File: src/rtl/wb_spi_byte_if.sv
// Wishbone lane between the USB-ACM bridge (master) and the SPI byte engine (slave).
interface wb_spi_byte_if;
    logic [1:0]  wb_addr;
    logic [31:0] wb_wdata;
    logic [31:0] wb_rdata;
    logic        wb_we;
    logic        wb_cyc;
    logic        wb_ack;

    modport master (
        output wb_addr, wb_wdata, wb_we, wb_cyc,
        input  wb_rdata, wb_ack
    );

    modport slave (
        input  wb_addr, wb_wdata, wb_we, wb_cyc,
        output wb_rdata, wb_ack
    );
endinterface

File: src/rtl/wb_spi_byte.sv
// Wishbone-controlled byte-wide SPI master (mode 0) with SCK divider, manual CS and overrun flag.
// Define WBSPI_LSB_FIRST_EN for LSB-first shifting; default build is MSB first.
module wb_spi_byte #(
    parameter logic [7:0] DIV_RST = 8'd3
) (
    input  logic          clk,
    input  logic          rst,
    wb_spi_byte_if.slave  wb,
    output logic          spi_sck,
    output logic          spi_mosi,
    input  logic          spi_miso,
    output logic          spi_cs_n
);

    typedef enum logic [1:0] {S_IDLE, S_LO, S_HI} state_t;

    state_t      state, state_nx;
    logic [7:0]  div, cnt, tx_sh, rx_sh, rx_byte;
    logic [2:0]  bit_cnt;
    logic        cs, overrun, busy, ack, sck;
    logic        wr_csr, wr_data, start, sample, shift, done;
    logic        unused_wdata;

    assign busy     = (state != S_IDLE);
    assign wr_csr   = ack & wb.wb_we & (wb.wb_addr == 2'd0);
    assign wr_data  = ack & wb.wb_we & (wb.wb_addr == 2'd1);
    assign wb.wb_ack = ack;
    assign spi_sck  = sck;
    assign spi_cs_n = ~cs;
    assign unused_wdata = ^{wb.wb_wdata[31], wb.wb_wdata[29:24], wb.wb_wdata[15:8]};

`ifdef WBSPI_LSB_FIRST_EN
    assign spi_mosi = tx_sh[0];
`else
    assign spi_mosi = tx_sh[7];
`endif

    always_comb begin
        state_nx = state;
        start    = 1'b0;
        sample   = 1'b0;
        shift    = 1'b0;
        done     = 1'b0;
        case (state)
            S_IDLE: begin
                if (wr_data) begin
                    start    = 1'b1;
                    state_nx = S_LO;
                end
            end
            S_LO: begin
                if (cnt == 8'd0) begin
                    sample   = 1'b1;
                    state_nx = S_HI;
                end
            end
            S_HI: begin
                if (cnt == 8'd0) begin
                    if (bit_cnt == 3'd7) begin
                        done     = 1'b1;
                        state_nx = S_IDLE;
                    end else begin
                        shift    = 1'b1;
                        state_nx = S_LO;
                    end
                end
            end
            default: state_nx = S_IDLE;
        endcase
    end

    always_ff @(posedge clk or posedge rst) begin
        if (rst) state <= S_IDLE;
        else     state <= state_nx;
    end

    always_ff @(posedge clk or posedge rst) begin
        if (rst) begin
            ack     <= 1'b0;
            div     <= DIV_RST;
            cs      <= 1'b0;
            overrun <= 1'b0;
            cnt     <= '0;
            tx_sh   <= '0;
            rx_sh   <= '0;
            rx_byte <= '0;
            bit_cnt <= '0;
            sck     <= 1'b0;
        end else begin
            ack <= wb.wb_cyc & ~ack;
            sck <= (state_nx == S_HI);

            if (wr_csr) begin
                div <= wb.wb_wdata[23:16];
                cs  <= wb.wb_wdata[0];
                if (wb.wb_wdata[30]) overrun <= 1'b0;
            end
            if (wr_data && busy) overrun <= 1'b1;

            // Reload picks up the live div, so a mid-transfer CSR write lands at the next phase.
            if (start || sample || shift) cnt <= div;
            else if (busy)                cnt <= cnt - 8'd1;

            if (start) begin
                tx_sh   <= wb.wb_wdata[7:0];
                bit_cnt <= '0;
            end
            if (sample) begin
`ifdef WBSPI_LSB_FIRST_EN
                rx_sh <= {spi_miso, rx_sh[7:1]};
`else
                rx_sh <= {rx_sh[6:0], spi_miso};
`endif
            end
            if (shift) begin
`ifdef WBSPI_LSB_FIRST_EN
                tx_sh <= {1'b0, tx_sh[7:1]};
`else
                tx_sh <= {tx_sh[6:0], 1'b0};
`endif
                bit_cnt <= bit_cnt + 3'd1;
            end
            if (done) rx_byte <= rx_sh;
        end
    end

    always_comb begin
        wb.wb_rdata = '0;
        if (ack) begin
            case (wb.wb_addr)
                2'd0:    wb.wb_rdata = {busy, overrun, 6'b0, div, 15'b0, cs};
                2'd1:    wb.wb_rdata = {busy, 23'b0, rx_byte};
                default: wb.wb_rdata = '0;
            endcase
        end
    end

endmodule

File: src/flat_wrapper.sv
// flat-port wrapper written by rule: the top's interface ports become plain ports
module wb_spi_byte_flat 
#(
    parameter logic [7:0] DIV_RST = 8'd3
)
  (clk, rst, spi_sck, spi_mosi, spi_miso, spi_cs_n, wb_wb_addr, wb_wb_wdata, wb_wb_we, wb_wb_cyc, wb_wb_rdata, wb_wb_ack);
  wb_spi_byte_if wb_i ();
  input  logic clk;
  input  logic rst;
  output logic spi_sck;
  output logic spi_mosi;
  input  logic spi_miso;
  output logic spi_cs_n;
  input wire logic [$bits(wb_i.wb_addr)-1:0] wb_wb_addr;
  input wire logic [$bits(wb_i.wb_wdata)-1:0] wb_wb_wdata;
  input wire logic [$bits(wb_i.wb_we)-1:0] wb_wb_we;
  input wire logic [$bits(wb_i.wb_cyc)-1:0] wb_wb_cyc;
  output wire logic [$bits(wb_i.wb_rdata)-1:0] wb_wb_rdata;
  output wire logic [$bits(wb_i.wb_ack)-1:0] wb_wb_ack;
  assign wb_i.wb_addr = wb_wb_addr;
  assign wb_i.wb_wdata = wb_wb_wdata;
  assign wb_i.wb_we = wb_wb_we;
  assign wb_i.wb_cyc = wb_wb_cyc;
  assign wb_wb_rdata = wb_i.wb_rdata;
  assign wb_wb_ack = wb_i.wb_ack;
  wb_spi_byte #(.DIV_RST(DIV_RST)) u_core (.clk(clk), .rst(rst), .wb(wb_i), .spi_sck(spi_sck), .spi_mosi(spi_mosi), .spi_miso(spi_miso), .spi_cs_n(spi_cs_n));
endmodule
File: config.mk
export PLATFORM = asap7
export DESIGN_NAME = wb_spi_byte_flat
export DESIGN_NICKNAME = d
export VERILOG_FILES = /design/src/rtl/wb_spi_byte_if.sv /design/src/rtl/wb_spi_byte.sv /design/src/flat_wrapper.sv
export SDC_FILE = /design/constraint.sdc
export NUM_CORES = 1
export LEC_CHECK = 0
export BUFFER_PORTS_ARGS = -buffer_cell BUFx2_ASAP7_75t_R
export CORE_ASPECT_RATIO = 1.5
export CORE_UTILIZATION = 50
export CORNER = WC
export DETAILED_ROUTE_END_ITERATION = 10
export GPL_TIMING_DRIVEN = 0
export HOLD_SLACK_MARGIN = 6.0
export PLACE_DENSITY = 0.79
export SLEW_MARGIN = 20
export SYNTH_ARGS = -nofsm -noshare
export SYNTH_HDL_FRONTEND = slang
export SYNTH_SLANG_ARGS = --single-unit
export TNS_END_PERCENT = 20
File: constraint.sdc
# times in ps, capacitances in fF
create_clock -name clk -period 580 [get_ports clk]
set_input_delay 29 -clock clk [delete_from_list [all_inputs] [get_ports clk]]
set_output_delay 29 -clock clk [all_outputs]
set_load 1 [all_outputs]
==> impl_metrics.json, run 1 <==
{
  "io_buffers": 45,
  "ir_drop_v": 0.00120,
  "critPathKind": "flop to flop",
  "cts_max_level": 2,
  "worst_slack_ps": 108,
  "placementRows": 39,
  "cts_tree": "done",
  "fill_cells": 414,
  "cts-hold-fix-buffers": 41,
  "cts_buffer_depth": 2,
  "die_w_um": 9.18,
  "power_density_mw_per_mm2": 2530,
  "place.gp.congestion": 0.544,
  "rrSetupSlack_ps": 108,
  "worst_ep_required_time_ps": 639,
  "final_common_cell": "BUFx2",
  "drt_pass1_iterations": 3,
  "netlist_area_um2": 38.7,
  "slew_headroom_pct": 51.8,
  "track_usage_pct": 8.08,
  "dpl.hpwl_um": 532,
  "grt_first_pass_wirelength_mm": 1.25,
  "min_to": "u_core.div[1]",
  "initial_core_util_pct": 51.6,
  "netlist_instances": 264,
  "diodes": 0,
  "die_height_um": 12.8,
  "cp.arrival_ps": 531,
  "layout-drive-gt1-share_pct": 42.9,
  "ys_warn_count": 1,
  "p_leak_nw": 604,
  "top_level_ports": 75,
  "postCtsSetupRepairBufs": 0,
  "synth_cell_types": 38,
  "coreArea_um2": 75.1,
  "r2r_start": "u_core.cnt[0]",
  "clk_pin_slew_ps": 68,
  "drv_cap": 0,
  "fmax_mhz": 2120,
  "grt_pass1_vias": 2825,
  "min_from": "wb_wb_wdata[17]",
  "dieArea_um2": 117,
  "rsz0062_at_grt": "false",
  "finalCriticalPeriod_ps": 472,
  "ys_seq_area_share_pct": 47.0,
  "avgSynthCellArea_um2": 0.147,
  "pre_cts_ws_ps": 123,
  "ant_nets": 0,
  "nets": 458,
  "wl_per_cell_um": 1.46,
  "num_vias": 2811,
  "tightest_slew_ps": 154,
  "clk_latency_ps": 86,
  "numCtsBuffers": 5,
  "timing.final.crit_share_pct": 81.4,
  "wl_um": 726,
  "worst-r2r-cell-count": 7,
  "synth_seq_cells": 48,
  "avgViaCountPerCell": 5.64,
  "gr-total-overflow": 0,
  "hold_violations": 0,
  "finalSetupTns_ps": 0,
  "syn2layout_area_growth_pct": 32.9,
  "path_max_fanout": 10,
  "cts_sinks": 48,
  "outcome": "completed",
  "setup.worst_path.start_class": "flop",
  "end_kind": "flop",
  "drv_slew": 0,
  "reg2reg_to": "u_core.bit_cnt[2]",
  "drc": 0,
  "cts_root_buf": "BUFx2",
  "whs_path_depth": 5,
  "skew_ps": 10.2,
  "hold_path.class": "input pin to flop",
  "setup_viol": 0,
  "drtIter0Drc": 46,
  "grt_max_degree": 26,
  "layout_common_cells": "112 x BUFx2, 48 x DFFASRHQNx1, 48 x TIEHIx1, 32 x NOR2x1, 30 x INVx1",
  "cts_resized": 0
}
==> worst max-delay path by stage <==
stage                          startpoint                end  slack [ps]  cells past startpoint
after global routing       u_core.spi_sck      u_core.cnt[2]          97                      7
final                       u_core.cnt[0]  u_core.bit_cnt[2]         108                      7
after CTS                 u_core.state[0]      u_core.cnt[2]         109                      7
after detailed placement  u_core.state[0]      u_core.cnt[2]         123                      7
after global placement    u_core.state[0]      u_core.cnt[2]         125                      7
after floorplan             u_core.cnt[0]  u_core.bit_cnt[2]         146                      7
==> cells in the mapped netlist <==
master / instances / area, um2
BUFx12f: 1 / 0.262
OA211x2: 3 / 0.350
DFFASRHQNx1: 48 / 18.2
OR3x1: 3 / 0.262
AOI21x1: 16 / 1.87
BUFx3: 3 / 0.262
NAND3x1: 1 / 0.160
TIEHIx1: 1 / 0.0437
AND4x1: 2 / 0.204
AND2x2: 23 / 2.01
AO21x1: 5 / 0.437
OAI21x1: 5 / 0.583
AND3x1: 8 / 0.700
OR2x4: 1 / 0.117
OR2x2: 1 / 0.0875
AOI221x1: 1 / 0.204
INVx1: 31 / 1.36
OA21x2: 9 / 0.919
OA31x2: 1 / 0.219
BUFx6f: 2 / 0.292
OR5x2: 1 / 0.131
AND4x2: 2 / 0.233
OR4x1: 1 / 0.102
XNOR2x2: 1 / 0.160
OAI22x1: 1 / 0.146
NOR2x1: 32 / 2.80
TIELOx1: 1 / 0.0437
AND5x1: 1 / 0.117
BUFx2: 21 / 1.53
AOI211x1: 5 / 0.875
AO32x1: 5 / 0.583
NAND2x2: 2 / 0.292
AO22x2: 1 / 0.146
OR4x2: 1 / 0.117
AO31x2: 1 / 0.233
AO221x2: 8 / 1.28
NAND2x1: 14 / 1.22
AND2x4: 1 / 0.146
==> state kept, by name, summed over array words and instances, names as in the netlist <==
register and count:
u_core.rx_byte 8, u_core.div 8, u_core.tx_sh 8, u_core.rx_sh 8, u_core.spi_sck 1, u_core.cnt 8, u_core.bit_cnt 3, u_core.overrun 1
u_core.wb.wb_ack 1, u_core.cs 1, u_core.state 1
==> metal layers <==
metal  vias up  GRT usage, %  wire [um]  part of all wire (%)
M1        1110             -          -                     -
M2        1529          15.7        251                    35
M3         137          18.4        396                    55
M4          35          2.46         47                   6.5
M5           0          2.62         32                   4.4
M6           0             0          0                     0
M7           -             0          0                     0
==> critical path: stages (launching register included) <==
cell and delay (ps):
DFFASRHQNx1 137, AND4x2 76, NAND2x2 33, OR4x2 81, BUFx6f 41, INVx1 15
AO32x1 35, BUFx3 25
==> kinds of logic after synthesis <==
kind of cell	synth area share [%]
AOI/OAI and AO/OA	20.3
xor gates and xnor gates	0.414
buffers and inverters	9.57
DFF	47.0
other	0.226
and+or+nand+nor	22.5
==> through the flow <==
stage                     area, um2  power, mW  util, %  hold slack [ps]  std cells
after floorplan                41.3     0.0749        -             36.0        324
after global placement         46.9     0.0799     62.5             62.0        447
after detailed placement       47.5     0.0811     63.3             40.9        449
after CTS                      51.4      0.131     68.5             11.5        498
after global routing           51.4      0.135     68.5             8.51        498
final                          51.4      0.130     68.5             15.7        498
==> power breakdown <==
| group | switching [mW] | internal [mW] | leakage, nW | total [mW] |
|---|---|---|---|---|
| registers | 0.00471 | 0.0553 | 103 | 0.0601 |
| logic | 0.00973 | 0.0129 | 485 | 0.0231 |
| clock network | 0.0238 | 0.0228 | 16.5 | 0.0466 |
==> layout make-up <==
type / instances / area, um2 / area share [%]
sequential: 48 / 18.2 / 35.4
multi-input combinational: 156 / 16.7 / 32.5
timing repair buffer: 88 / 6.85 / 13.3
tie: 62 / 2.71 / 5.27
buffer: 27 / 2.35 / 4.56
tap: 78 / 2.27 / 4.42
inverter: 31 / 1.39 / 2.69
clock buffer: 8 / 0.948 / 1.84
Power figures use the tool's default switching activity.
==> run 2: changes to the inputs <==
- clock period: 580 -> 470 ps (I/O delays scaled with it)
==> impl_metrics.json, run 2 (synthesized netlist as in run 1, its figures left out) <==
{
  "outcome": "completed",
  "tightest_slew_ps": 154,
  "slowest_stage": "DFFASRHQNx1",
  "crit_chain": "AND4x2 -> NAND2x2 -> OR4x2 -> BUFx6f -> INVx1 -> AO32x1 -> BUFx3",
  "cts_buffer_depth": 2,
  "power_density_mw_per_mm2": 3090,
  "min_from": "wb_wb_wdata[19]",
  "power.switching_mw": 0.0478,
  "cp.arrival_ps": 513,
  "rsz0062_at_grt": "false",
  "placementRows": 39,
  "path_buf_inv": 3,
  "drt_pass1_iterations": 4,
  "pwr-share-comb_pct": 18.1,
  "layout-drive-gt1-share_pct": 44.3,
  "path_max_fanout": 10,
  "cts_root_buf": "BUFx2",
  "reg2reg_to": "u_core.bit_cnt[2]",
  "layout_common_cells": "123 x BUFx2, 48 x DFFASRHQNx1, 48 x TIEHIx1, 32 x NOR2x1, 30 x INVx1",
  "cts_max_level": 2,
  "intPower_mw": 0.113,
  "place.gp.congestion": 0.544,
  "initial_core_util_pct": 51.6,
  "gr-total-overflow": 0,
  "drv_slew": 0,
  "hold_path.class": "input pin to flop",
  "power_switching_share_pct": 29.6,
  "avgViaCountPerCell": 5.60,
  "clk_pin_slew_ps": 69,
  "grt_max_degree": 26,
  "drv_cap": 0,
  "nets": 469,
  "grt_pass1_vias": 2856,
  "clock_power_share_pct": 36.0,
  "fin_util_pct": 69.6,
  "p_leak_nw": 619,
  "wl_um": 734,
  "setup_viol": 0,
  "skew_ps": 10.9,
  "end_kind": "flop",
  "die_w_um": 9.18,
  "whs_path_depth": 4,
  "fmax_mhz": 2200,
  "setup.worst_path.start_class": "flop",
  "slew_headroom_pct": 51.8,
  "top_level_ports": 75,
  "rrSetupSlack_ps": 16,
  "final_common_cell": "BUFx2",
  "dpl.hpwl_um": 532,
  "worst_ep_required_time_ps": 529,
  "cts_tree": "done",
  "r2r_start": "u_core.cnt[6]",
  "diodes": 0,
  "hold_violations": 0,
  "drtIter0Drc": 56,
  "coreArea_um2": 75.1,
  "worst-r2r-cell-count": 7,
  "cts_sinks": 48,
  "drc": 0,
  "grt_first_pass_wirelength_mm": 1.26,
  "ant_nets": 0,
  "finalCriticalPeriod_ps": 454,
  "timing.final.crit_share_pct": 96.6,
  "ir_drop_v": 0.00150,
  "finalSetupTns_ps": 0,
  "num_vias": 2849,
  "io_buffers": 45,
  "syn2layout_area_growth_pct": 35.0,
  "clk_latency_ps": 87,
  "cpPeakStageDelay_ps": 123,
  "dieArea_um2": 117,
  "critPathKind": "flop to flop",
  "numCtsBuffers": 5,
  "die_height_um": 12.8,
  "cp_top_family": "simple AND/OR/NAND/NOR gates",
  "min_to": "u_core.div[3]",
  "p_seq_share_pct": 46.0,
  "track_usage_pct": 8.13,
  "wl_per_cell_um": 1.44
}
## run 2: final cells by class
cell class	instances	area [um2]
inverter	31	1.39
fill	408	22.8
buffer	27	2.35
tap	78	2.27
timing repair buffer	99	7.65
clock buffer	8	0.948
tie	62	2.71
multi-input combinational	156	16.7
sequential	48	18.2
## run 2: worst register-to-register path, stage by stage, from the launching register on
cell and delay (ps):
DFFASRHQNx1 123, AND4x2 72, NAND2x2 32, OR4x2 82, BUFx6f 41, INVx1 16
AO32x1 35, BUFx3 25
## run 2: per-layer routing
layer	wire length, um	global-route usage (%)
M2	254	15.8
M3	401	18.5
M4	46	2.46
M5	31	2.62
M6	0	0
M7	0	0
## run 2: worst max path at each step
stage,to,startpoint,slack [ps],depth (start not counted)
6_report,u_core.bit_cnt[2],u_core.cnt[6],16,7
2_1_floorplan,u_core.bit_cnt[2],u_core.cnt[0],36,7
3_3_place_gp,u_core.cnt[2],u_core.state[0],15,7
5_1_grt,wb_wb_rdata[3],u_core.wb.wb_ack,4,4
3_5_place_dp,u_core.cnt[2],u_core.state[0],13,7
4_1_cts,u_core.bit_cnt[2],u_core.cnt[0],1,7
## run 2: timing repair
| action | 4_1_cts | 5_1_grt |
|---|---|---|
| hold endpoints to repair | 68 | 6 |
| gates resized for setup | 0 | 0 |
| gates cloned | 0 | 0 |
| setup endpoints to repair | 1 | 2 |
| setup buffers | 2 | 2 |
| pin swaps | 0 | 0 |
| hold buffers | 42 | 6 |
## run 2: metrics by stage
| step | hold slack (ps) | instance area, um2 | worst slack [ps] | power (mW) | instances |
|---|---|---|---|---|---|
| finish | 14.1 | 52.2 | 16.1 | 0.161 | 509 |
| global route | 6.61 | 52.2 | 3.89 | 0.167 | 509 |
| CTS | 7.49 | 51.6 | 1.11 | 0.161 | 501 |
| detailed placement | 35.4 | 47.5 | 13.2 | 0.100 | 449 |
| global placement | 56.5 | 46.9 | 15.2 | 0.0985 | 447 |
| floorplan | 30.5 | 41.3 | 36.0 | 0.0923 | 324 |
## run 2: power by group through the flow
stage	Sequential, mW	Combinational (mW)	Clock (mW)
detailed placement	0.0763	0.0237	0
CTS	0.0742	0.0282	0.0587
global placement	0.0763	0.0221	0
finish	0.0742	0.0291	0.0580
global route	0.0747	0.0310	0.0614
floorplan	0.0755	0.0168	0
